## config.mk

```make
export PLATFORM = asap7
export DESIGN_NAME = fp_sum_sequencer_flat
export DESIGN_NICKNAME = d
export VERILOG_FILES = /design/src/rtl/fp_sum_sequencer_if.sv /design/src/rtl/fp_sum_sequencer.sv /design/src/flat_wrapper.sv
export SDC_FILE = /design/constraint.sdc
export NUM_CORES = 1
export LEC_CHECK = 0
export ABC_AREA = 0
export BUFFER_PORTS_ARGS = -buffer_cell BUFx2_ASAP7_75t_R
export CORE_UTILIZATION = 50
export CORNER = BC
export DETAILED_ROUTE_END_ITERATION = 8
export PLACE_DENSITY = 0.87
export SLEW_MARGIN = 20
export SYNTH_ARGS = -nofsm -noshare
export SYNTH_HDL_FRONTEND = slang
export SYNTH_SLANG_ARGS = --single-unit
export TNS_END_PERCENT = 1
```

## constraint.sdc

```tcl
# times in ps, capacitances in fF
create_clock -name clk -period 380 [get_ports clk]
set_input_delay 19 -clock clk [delete_from_list [all_inputs] [get_ports clk]]
set_output_delay 19 -clock clk [all_outputs]
set_load 2 [all_outputs]
```

## src/rtl/fp_sum_sequencer_if.sv

```systemverilog
// Handshake bundle for fp_sum_sequencer.
//   start/len/busy              : job control
//   in_valid/in_ready/in_data   : element stream (IEEE-754 single)
//   add_a/add_b/add_result/
//   add_overflow/add_underflow  : shared combinational FP adder port
//   out_valid/out_ready/
//   out_sum/out_flags           : result handshake
// slave  = the sequencer, master = the environment driving it.
interface fp_sum_sequencer_if #(
  parameter int CNT_W = 8
);
  logic             start;
  logic [CNT_W-1:0] len;
  logic             busy;
  logic             in_valid;
  logic             in_ready;
  logic [31:0]      in_data;
  logic [31:0]      add_a;
  logic [31:0]      add_b;
  logic [31:0]      add_result;
  logic             add_overflow;
  logic             add_underflow;
  logic             out_valid;
  logic             out_ready;
  logic [31:0]      out_sum;
  logic [1:0]       out_flags;

  modport slave (
    input  start, len, in_valid, in_data, add_result, add_overflow,
           add_underflow, out_ready,
    output busy, in_ready, add_a, add_b, out_valid, out_sum, out_flags
  );

  modport master (
    output start, len, in_valid, in_data, add_result, add_overflow,
           add_underflow, out_ready,
    input  busy, in_ready, add_a, add_b, out_valid, out_sum, out_flags
  );
endinterface

```

## src/rtl/fp_sum_sequencer.sv

```systemverilog
// Sequences a vector of IEEE-754 single elements through an external
// combinational FP adder and returns the sum with sticky adder flags.
// Ports:
//   clk  : rising-edge clock
//   rst  : synchronous active-high reset
//   bus  : fp_sum_sequencer_if.slave (control, element stream, adder, result)
module fp_sum_sequencer #(
  parameter int CNT_W = 8
) (
  input  logic                 clk,
  input  logic                 rst,
  fp_sum_sequencer_if.slave    bus
);

  typedef enum logic [1:0] {
    IDLE  = 2'd0,
    ACCUM = 2'd1,
    DONE  = 2'd2
  } state_e;

  state_e           state_q;
  logic [CNT_W-1:0] cnt_q;
  logic [31:0]      acc_q;
  logic             acc_empty_q;
  logic [1:0]       flags_q;

  logic accept;
  logic elem_zero;

  assign accept    = (state_q == ACCUM) && bus.in_valid;
  // Zero and denormal elements are counted but never reach the adder result.
  assign elem_zero = (bus.in_data[30:23] == 8'h00);

  // Adder operands are wired straight through; the result is only captured
  // when the element is a nonzero addend to a non-empty accumulator.
  assign bus.add_a     = acc_q;
  assign bus.add_b     = bus.in_data;

  // All outputs decode directly from registered state.
  assign bus.in_ready  = (state_q == ACCUM);
  assign bus.busy      = (state_q != IDLE);
  assign bus.out_valid = (state_q == DONE);
  assign bus.out_sum   = acc_q;
  assign bus.out_flags = flags_q;

  always_ff @(posedge clk) begin
    if (rst) begin
      state_q     <= IDLE;
      cnt_q       <= '0;
      acc_q       <= 32'h0000_0000;
      acc_empty_q <= 1'b1;
      flags_q     <= 2'b00;
    end else begin
      unique case (state_q)
        IDLE: begin
          if (bus.start) begin
            acc_q       <= 32'h0000_0000;
            acc_empty_q <= 1'b1;
            flags_q     <= 2'b00;
            cnt_q       <= bus.len;
            state_q     <= (bus.len == '0) ? DONE : ACCUM;
          end
        end

        ACCUM: begin
          if (accept) begin
            cnt_q <= cnt_q - 1'b1;
            if (!elem_zero) begin
              if (acc_empty_q) begin
                // First real addend seeds the accumulator; adder flags for
                // 0 + x are meaningless and ignored.
                acc_q       <= bus.in_data;
                acc_empty_q <= 1'b0;
              end else begin
                acc_q   <= bus.add_result;
                flags_q <= flags_q | {bus.add_overflow, bus.add_underflow};
              end
            end
            if (cnt_q == {{(CNT_W-1){1'b0}}, 1'b1}) state_q <= DONE;
          end
        end

        DONE: begin
          // start is deliberately not looked at here, even on the
          // handshake cycle.
          if (bus.out_ready) state_q <= IDLE;
        end

        default: state_q <= IDLE;
      endcase
    end
  end

endmodule

```

## src/flat_wrapper.sv

```systemverilog
// flat-port wrapper written by rule: the top's interface ports become plain ports
module fp_sum_sequencer_flat 
#(
  parameter int CNT_W = 8
)
  (clk, rst, bus_start, bus_len, bus_in_valid, bus_in_data, bus_add_result, bus_add_overflow, bus_add_underflow, bus_out_ready, bus_busy, bus_in_ready, bus_add_a, bus_add_b, bus_out_valid, bus_out_sum, bus_out_flags);
  fp_sum_sequencer_if #(.CNT_W(CNT_W)) bus_i ();
  input  logic clk;
  input  logic rst;
  input wire logic [$bits(bus_i.start)-1:0] bus_start;
  input wire logic [$bits(bus_i.len)-1:0] bus_len;
  input wire logic [$bits(bus_i.in_valid)-1:0] bus_in_valid;
  input wire logic [$bits(bus_i.in_data)-1:0] bus_in_data;
  input wire logic [$bits(bus_i.add_result)-1:0] bus_add_result;
  input wire logic [$bits(bus_i.add_overflow)-1:0] bus_add_overflow;
  input wire logic [$bits(bus_i.add_underflow)-1:0] bus_add_underflow;
  input wire logic [$bits(bus_i.out_ready)-1:0] bus_out_ready;
  output wire logic [$bits(bus_i.busy)-1:0] bus_busy;
  output wire logic [$bits(bus_i.in_ready)-1:0] bus_in_ready;
  output wire logic [$bits(bus_i.add_a)-1:0] bus_add_a;
  output wire logic [$bits(bus_i.add_b)-1:0] bus_add_b;
  output wire logic [$bits(bus_i.out_valid)-1:0] bus_out_valid;
  output wire logic [$bits(bus_i.out_sum)-1:0] bus_out_sum;
  output wire logic [$bits(bus_i.out_flags)-1:0] bus_out_flags;
  assign bus_i.start = bus_start;
  assign bus_i.len = bus_len;
  assign bus_i.in_valid = bus_in_valid;
  assign bus_i.in_data = bus_in_data;
  assign bus_i.add_result = bus_add_result;
  assign bus_i.add_overflow = bus_add_overflow;
  assign bus_i.add_underflow = bus_add_underflow;
  assign bus_i.out_ready = bus_out_ready;
  assign bus_busy = bus_i.busy;
  assign bus_in_ready = bus_i.in_ready;
  assign bus_add_a = bus_i.add_a;
  assign bus_add_b = bus_i.add_b;
  assign bus_out_valid = bus_i.out_valid;
  assign bus_out_sum = bus_i.out_sum;
  assign bus_out_flags = bus_i.out_flags;
  fp_sum_sequencer #(.CNT_W(CNT_W)) u_core (.clk(clk), .rst(rst), .bus(bus_i));
endmodule
```

==> impl_metrics.toml, run 1 <==
[clock_network]
numClockSinks = 45
cts_tree = "done"
h-tree-depth = 2
clock-root-buffer = "BUFx2"
cts_buffers = 5
clk_latency_ps = 42
clock_path_buffers = 2
clkTransAtPathRegs_ps = 34

[worst_setup_path]
r2r_slack_ps = 106
crit_path_end_kind = "output pin"
cp_data_required_time_ps = 361
crit_chain = "INVx1, NAND2x2, INVx1, BUFx3, BUFx2"
rr_worst_depth = 7
cp_max_fo = 20
crit_end = "bus_in_ready"
crit_arrival_ps = 283
critPathLaunchType = "register"
critical_path_class = "reg -> out"
cp_slowest_stage_delay_ps = 69
critPathLaunch = "u_core.state_q[0]"
r2r-start = "u_core.state_q[0]"
cp_slowest_cell = "DFFHQNx1"
cpMostUsedCell = "INVx1"
rr_endpoint = "u_core.cnt_q[1]"

[die]
die_height_um = 11.1
die-width_um = 11.1
core.rowCount = 33
die_area_um2 = 124
core_area_um2 = 80.8
io_pins = 180
start_util_pct = 51.7

[cells_and_area]
fin_area_um2 = 51.6
finish.utilization_pct = 63.8
drive_gt1_share_pct = 58.3
fin_nets = 567
n_antenna_cell = 0
area_growth_pct = 23.3
final_common_cell = "BUFx2"
final_cell_mix = "189 x BUFx2, 73 x AO21x1, 46 x INVx1, 45 x DFFHQNx1, 37 x AND2x2"

[timing]
period_needed_ps = 302
rsz0062_at_grt = "no"
holdWs_ps = 1.82
finalCritPeriodShare_pct = 79.6
worst_pin_slew_ps = 167
setup_violations = 0
finalSetupTns_ps = 0
clock_skew_ps = 4.85
slew_violations = 0
fmax_mhz = 3310
slew_headroom_pct = 48.0
final_hold_viol_count = 0

[global_routing]
grt_pass1_vias = 3713
grt_max_degree = 41
grt_first_pass_wirelength_mm = 1.63
grt_overflow = 0
grt_use_total_pct = 10.0

[yosys]
yosysUniqueCellTypes = 29
synth_area_leader_cell = "DFFHQNx1"
synth_nets = 462
synth_top_area_share_pct = 31.4
synth_area_um2 = 41.8
synth_comb_area_leader = "compound AO/OA/AOI/OAI gates"
synth_cells = 383
yosysSeqAreaShare_pct = 31.4
synth_compound_area_share_pct = 31.2
synth_xor_xnor_area_share_pct = 0
ys_warn_count = 1
synthSimpleGateAreaFrac_pct = 16.4
synthAdderAreaFrac_pct = 0
synthTopCellsByArea = "DFFHQNx1 31%, AO21x1 15%, BUFx2 14%"
ys_ff_latch = 45
synth_area_per_cell_um2 = 0.109

[power]
power.density_nw_per_um2 = 16600
p_int_mw = 0.537
seq_power_share_pct = 33.4
p_sw_share_pct = 37.4
switchingPower_mw = 0.321
power_frac_clock_pct = 14.2
ir_worst_vdd_v = 0.00440
finalPower_mw = 0.858
leakage_nw = 31.2
p_comb_share_pct = 52.4

[run]
drv_cap = 0

[drt]
routed-via-count = 3748
post_drt_wl_per_cell_um = 1.89
antenna_left = 0
vias_per_cell = 6.75
first_iter_violations = 111
drt-total-wl_mm = 1.05
drc = 0
first_pass_iters = 4

[hold_path]
hp-class = "in -> reg"

[status]
status = "completed"

[placement]
place_congestion = 0.529
place_area_um2 = 50.2
io_buffers = 179
dpl.hpwl_um = 819
-- how the worst min path moves through the flow --
stage | from | endpoint | depth (start not counted)
after floorplan | rst | u_core.cnt_q[5] | 2
after global placement | rst | u_core.cnt_q[5] | 2
after detailed placement | rst | u_core.cnt_q[5] | 2
after CTS | bus_len[2] | u_core.cnt_q[2] | 4
after global routing | bus_len[2] | u_core.cnt_q[2] | 4
final | bus_len[2] | u_core.cnt_q[2] | 4
-- stage by stage --
step | std cells | setup slack [ps]
after floorplan | 383 | 200
final | 555 | 77.6
after CTS | 555 | 81.3
after global placement | 542 | 118
after global routing | 555 | 65.5
after detailed placement | 542 | 112
-- kinds of logic (layout without fill, tap and decap cells) --
family / Yosys count / after routing
AOI/OAI and AO/OA: 130 / 130
DFF: 45 / 45
buffers and inverters: 135 / 241
and+or+nand+nor: 73 / 73
-- critical path, delay by kind of cell, from the launching register on --
family / cells / cell delay, ps
and+or+nand+nor: 1 / 26
DFF: 1 / 69
buffers and inverters: 4 / 138
-- cell type report --
type | instances | area (um^2)
clock buffers | 6 | 0.802
clock inverters | 2 | 0.175
fillers | 457 | 29.3
inverters | 47 | 2.07
multi-input cells | 203 | 19.9
flip-flops and latches | 45 | 13.1
well taps | 66 | 1.92
repair buffers | 186 | 13.6
-- synthesized netlist by cell type --
cell type   n
AND2x2     37
AND3x1     10
AND3x2      1
AND4x1      4
AO21x1     73
AO22x1      1
AO32x1      1
AO33x2      1
AOI21x1     3
AOI221x1    1
BUFx2      78
BUFx3       7
BUFx6f      3
DFFHQNx1   45
INVx1      46
INVx2       1
NAND2x1     7
NAND2x2     1
NAND3x2     1
NOR2x1      3
OA211x2    36
OA21x2     11
OAI21x1     2
OAI22x1     1
OR2x2       1
OR3x1       2
OR4x1       4
OR4x2       1
OR5x1       1
-- sequential cells by signal (all words and copies together), names as in the netlist --
register	flops
u_core.bus.add_a	32
u_core.cnt_q	8
u_core.bus.out_flags	2
u_core.state_q	2
u_core.acc_empty_q	1
-- layer usage --
metal / global-route usage (%) / vias to the layer above / routed length, um
M1: - / 1432 / -
M2: 20.7 / 1880 / 337
M3: 19.5 / 331 / 481
M4: 4.11 / 105 / 144
M5: 4.78 / 0 / 83
M6: 0 / 0 / 0
M7: 0 / - / 0
-- power groups by stage --
stage          combinational [mW]  sequential (mW)  clock [mW]
6_report                    0.450            0.287       0.122
2_1_floorplan               0.386            0.283           0
3_5_place_dp                0.450            0.294           0
3_3_place_gp                0.442            0.293           0
4_1_cts                     0.451            0.286       0.122
5_1_grt                     0.470            0.289       0.127
-- timing repair --
| action | in CTS | in global routing |
|---|---|---|
| gates resized for setup | 0 | 0 |
| setup buffers | 0 | 0 |
| hold endpoints to repair | 5 | 0 |
| hold buffers | 5 | 0 |
No activity file was read; power rests on OpenSTA's default activity.
==> run 2: changes to the inputs <==
--- a/config.mk
+++ b/config.mk
@@ -7,10 +7,10 @@
 export LEC_CHECK = 0
 export ABC_AREA = 0
 export BUFFER_PORTS_ARGS = -buffer_cell BUFx2_ASAP7_75t_R
-export CORE_UTILIZATION = 50
+export CORE_UTILIZATION = 47
 export CORNER = BC
 export DETAILED_ROUTE_END_ITERATION = 8
-export PLACE_DENSITY = 0.87
+export PLACE_DENSITY = 0.83
 export SLEW_MARGIN = 20
 export SYNTH_ARGS = -nofsm -noshare
 export SYNTH_HDL_FRONTEND = slang
==> constraint.sdc (replaced) <==
# times in ps, capacitances in fF
create_clock -name clk -period 300 [get_ports clk]
set_input_delay 15 -clock clk [delete_from_list [all_inputs] [get_ports clk]]
set_output_delay 15 -clock clk [all_outputs]
set_load 2 [all_outputs]
==> impl_metrics.toml, run 2 (synthesis gave the netlist of run 1 again) <==
[status]
status = "completed"

[power]
p_comb_share_pct = 55.4
power.density_nw_per_um2 = 20200
finalPower_mw = 1.05
leakage_nw = 31.4
p_sw_share_pct = 38.7
switchingPower_mw = 0.406
power_frac_clock_pct = 10.8
seq_power_share_pct = 33.8
ir_worst_vdd_v = 0.00423
p_int_mw = 0.643

[placement]
place_congestion = 0.537
dpl.hpwl_um = 800
place_inst = 547
io_buffers = 179

[hold_path]
hp-class = "in -> reg"

[die]
core_area_um2 = 86.3
io_pins = 180
die_area_um2 = 131
core.rowCount = 34
die_height_um = 11.4
start_util_pct = 48.5
die-width_um = 11.4

[worst_setup_path]
cp_data_required_time_ps = 334
crit_arrival_ps = 266
cp_slowest_stage_delay_ps = 69
cpMostUsedCell = "OA21x2"
crit_chain = "NAND2x2, INVx1, BUFx6f, AND3x1, OA21x2, OA21x2"
cp_slowest_cell = "DFFHQNx1"
crit_path_end_kind = "register"
critPathLaunchType = "register"
critical_path_class = "reg -> reg"
cp_max_fo = 25

[timing]
period_needed_ps = 232
worst_pin_slew_ps = 162
holdWs_ps = 4.40
clock_skew_ps = 3.86
finalSetupTns_ps = 0
fmax_mhz = 4310
rsz0062_at_grt = "no"
final_hold_viol_count = 0
finalCritPeriodShare_pct = 77.4
slew_headroom_pct = 49.4
setup_violations = 0
slew_violations = 0

[global_routing]
grt_pass1_vias = 3533
grt_use_total_pct = 9.19
grt_max_degree = 41
grt_first_pass_wirelength_mm = 1.62
grt_overflow = 0

[cells_and_area]
final_cell_mix = "193 x BUFx2, 73 x AO21x1, 46 x INVx1, 45 x DFFHQNx1, 37 x AND2x2"
fin_nets = 574
layoutNonFillerInstCount = 564
final_common_cell = "BUFx2"
finish.utilization_pct = 60.1
area_growth_pct = 24.1
largest_register_ff_count = 32
drive_gt1_share_pct = 58.9
n_antenna_cell = 0
nFillCells = 480

[drt]
drt-total-wl_mm = 1.02
post_drt_wl_per_cell_um = 1.81
antenna_left = 0
vias_per_cell = 6.45
first_iter_violations = 91
routed-via-count = 3640
first_pass_iters = 4
drc = 0

[clock_network]
clk_latency_ps = 42
clkTransAtPathRegs_ps = 33
cts_setup_buffers = 0
numClockSinks = 45
h-tree-depth = 2
cts_buffers = 5
clock-root-buffer = "BUFx2"
clock_path_buffers = 2
cts_tree = "done"

[run]
drv_cap = 0
## run 2: through the flow
stage | setup slack, ps | instance area (um^2)
2_1_floorplan | 120 | 41.8
3_3_place_gp | 77.5 | 50.6
3_5_place_dp | 73.5 | 50.6
4_1_cts | 74.0 | 51.9
5_1_grt | 59.7 | 51.9
6_report | 67.9 | 51.9
## run 2: cell type report
| type | instances | area (um^2) | share of cell area, % |
|---|---|---|---|
| multi-input cells | 203 | 19.9 | 38.3 |
| repair buffers | 193 | 14.2 | 27.4 |
| flip-flops and latches | 45 | 13.1 | 25.3 |
| inverters | 47 | 2.07 | 3.99 |
| well taps | 68 | 1.98 | 3.82 |
| clock buffers | 5 | 0.365 | 0.703 |
| clock inverters | 3 | 0.262 | 0.506 |
## run 2: final timing paths
path | startpoint | end | slack [ps] | depth (start not counted)
max | u_core.state_q[1] | u_core.cnt_q[1] | 68 | 6
min | bus_len[6] | u_core.cnt_q[6] | 4 | 3
max reg2reg | u_core.state_q[1] | u_core.cnt_q[1] | 68 | 6
min reg2reg | u_core.bus.out_flags[1] | u_core.bus.out_flags[1] | 49 | 2
## run 2: timing repair
item	4_1_cts	5_1_grt
endpoints found under the hold margin	7	0
gates resized for setup	0	0
hold buffers	9	0
## run 2: critical path: cells and delay by family, from the launching register on
family | cells | cell delay [ps]
DFF | 1 | 69
buffers and inverters | 2 | 70
AOI/OAI and AO/OA | 2 | 31
and+or+nand+nor | 2 | 43
## run 2: power groups by stage
| stage | sequential, mW | combinational (mW) | clock [mW] |
|---|---|---|---|
| floorplan | 0.358 | 0.489 | 0 |
| CTS | 0.355 | 0.585 | 0.113 |
| global route | 0.358 | 0.608 | 0.121 |
| finish | 0.355 | 0.582 | 0.113 |
| detailed placement | 0.364 | 0.580 | 0 |
| global placement | 0.364 | 0.573 | 0 |
## run 2: per-layer routing
metal | wire (um) | part of all wire (%) | track usage (%)
M4 | 99 | 9.7 | 3.22
M7 | 0 | 0 | 0
M3 | 458 | 45 | 17.5
M2 | 383 | 38 | 19.9
M6 | 0 | 0 | 0
M5 | 77 | 7.5 | 4.48
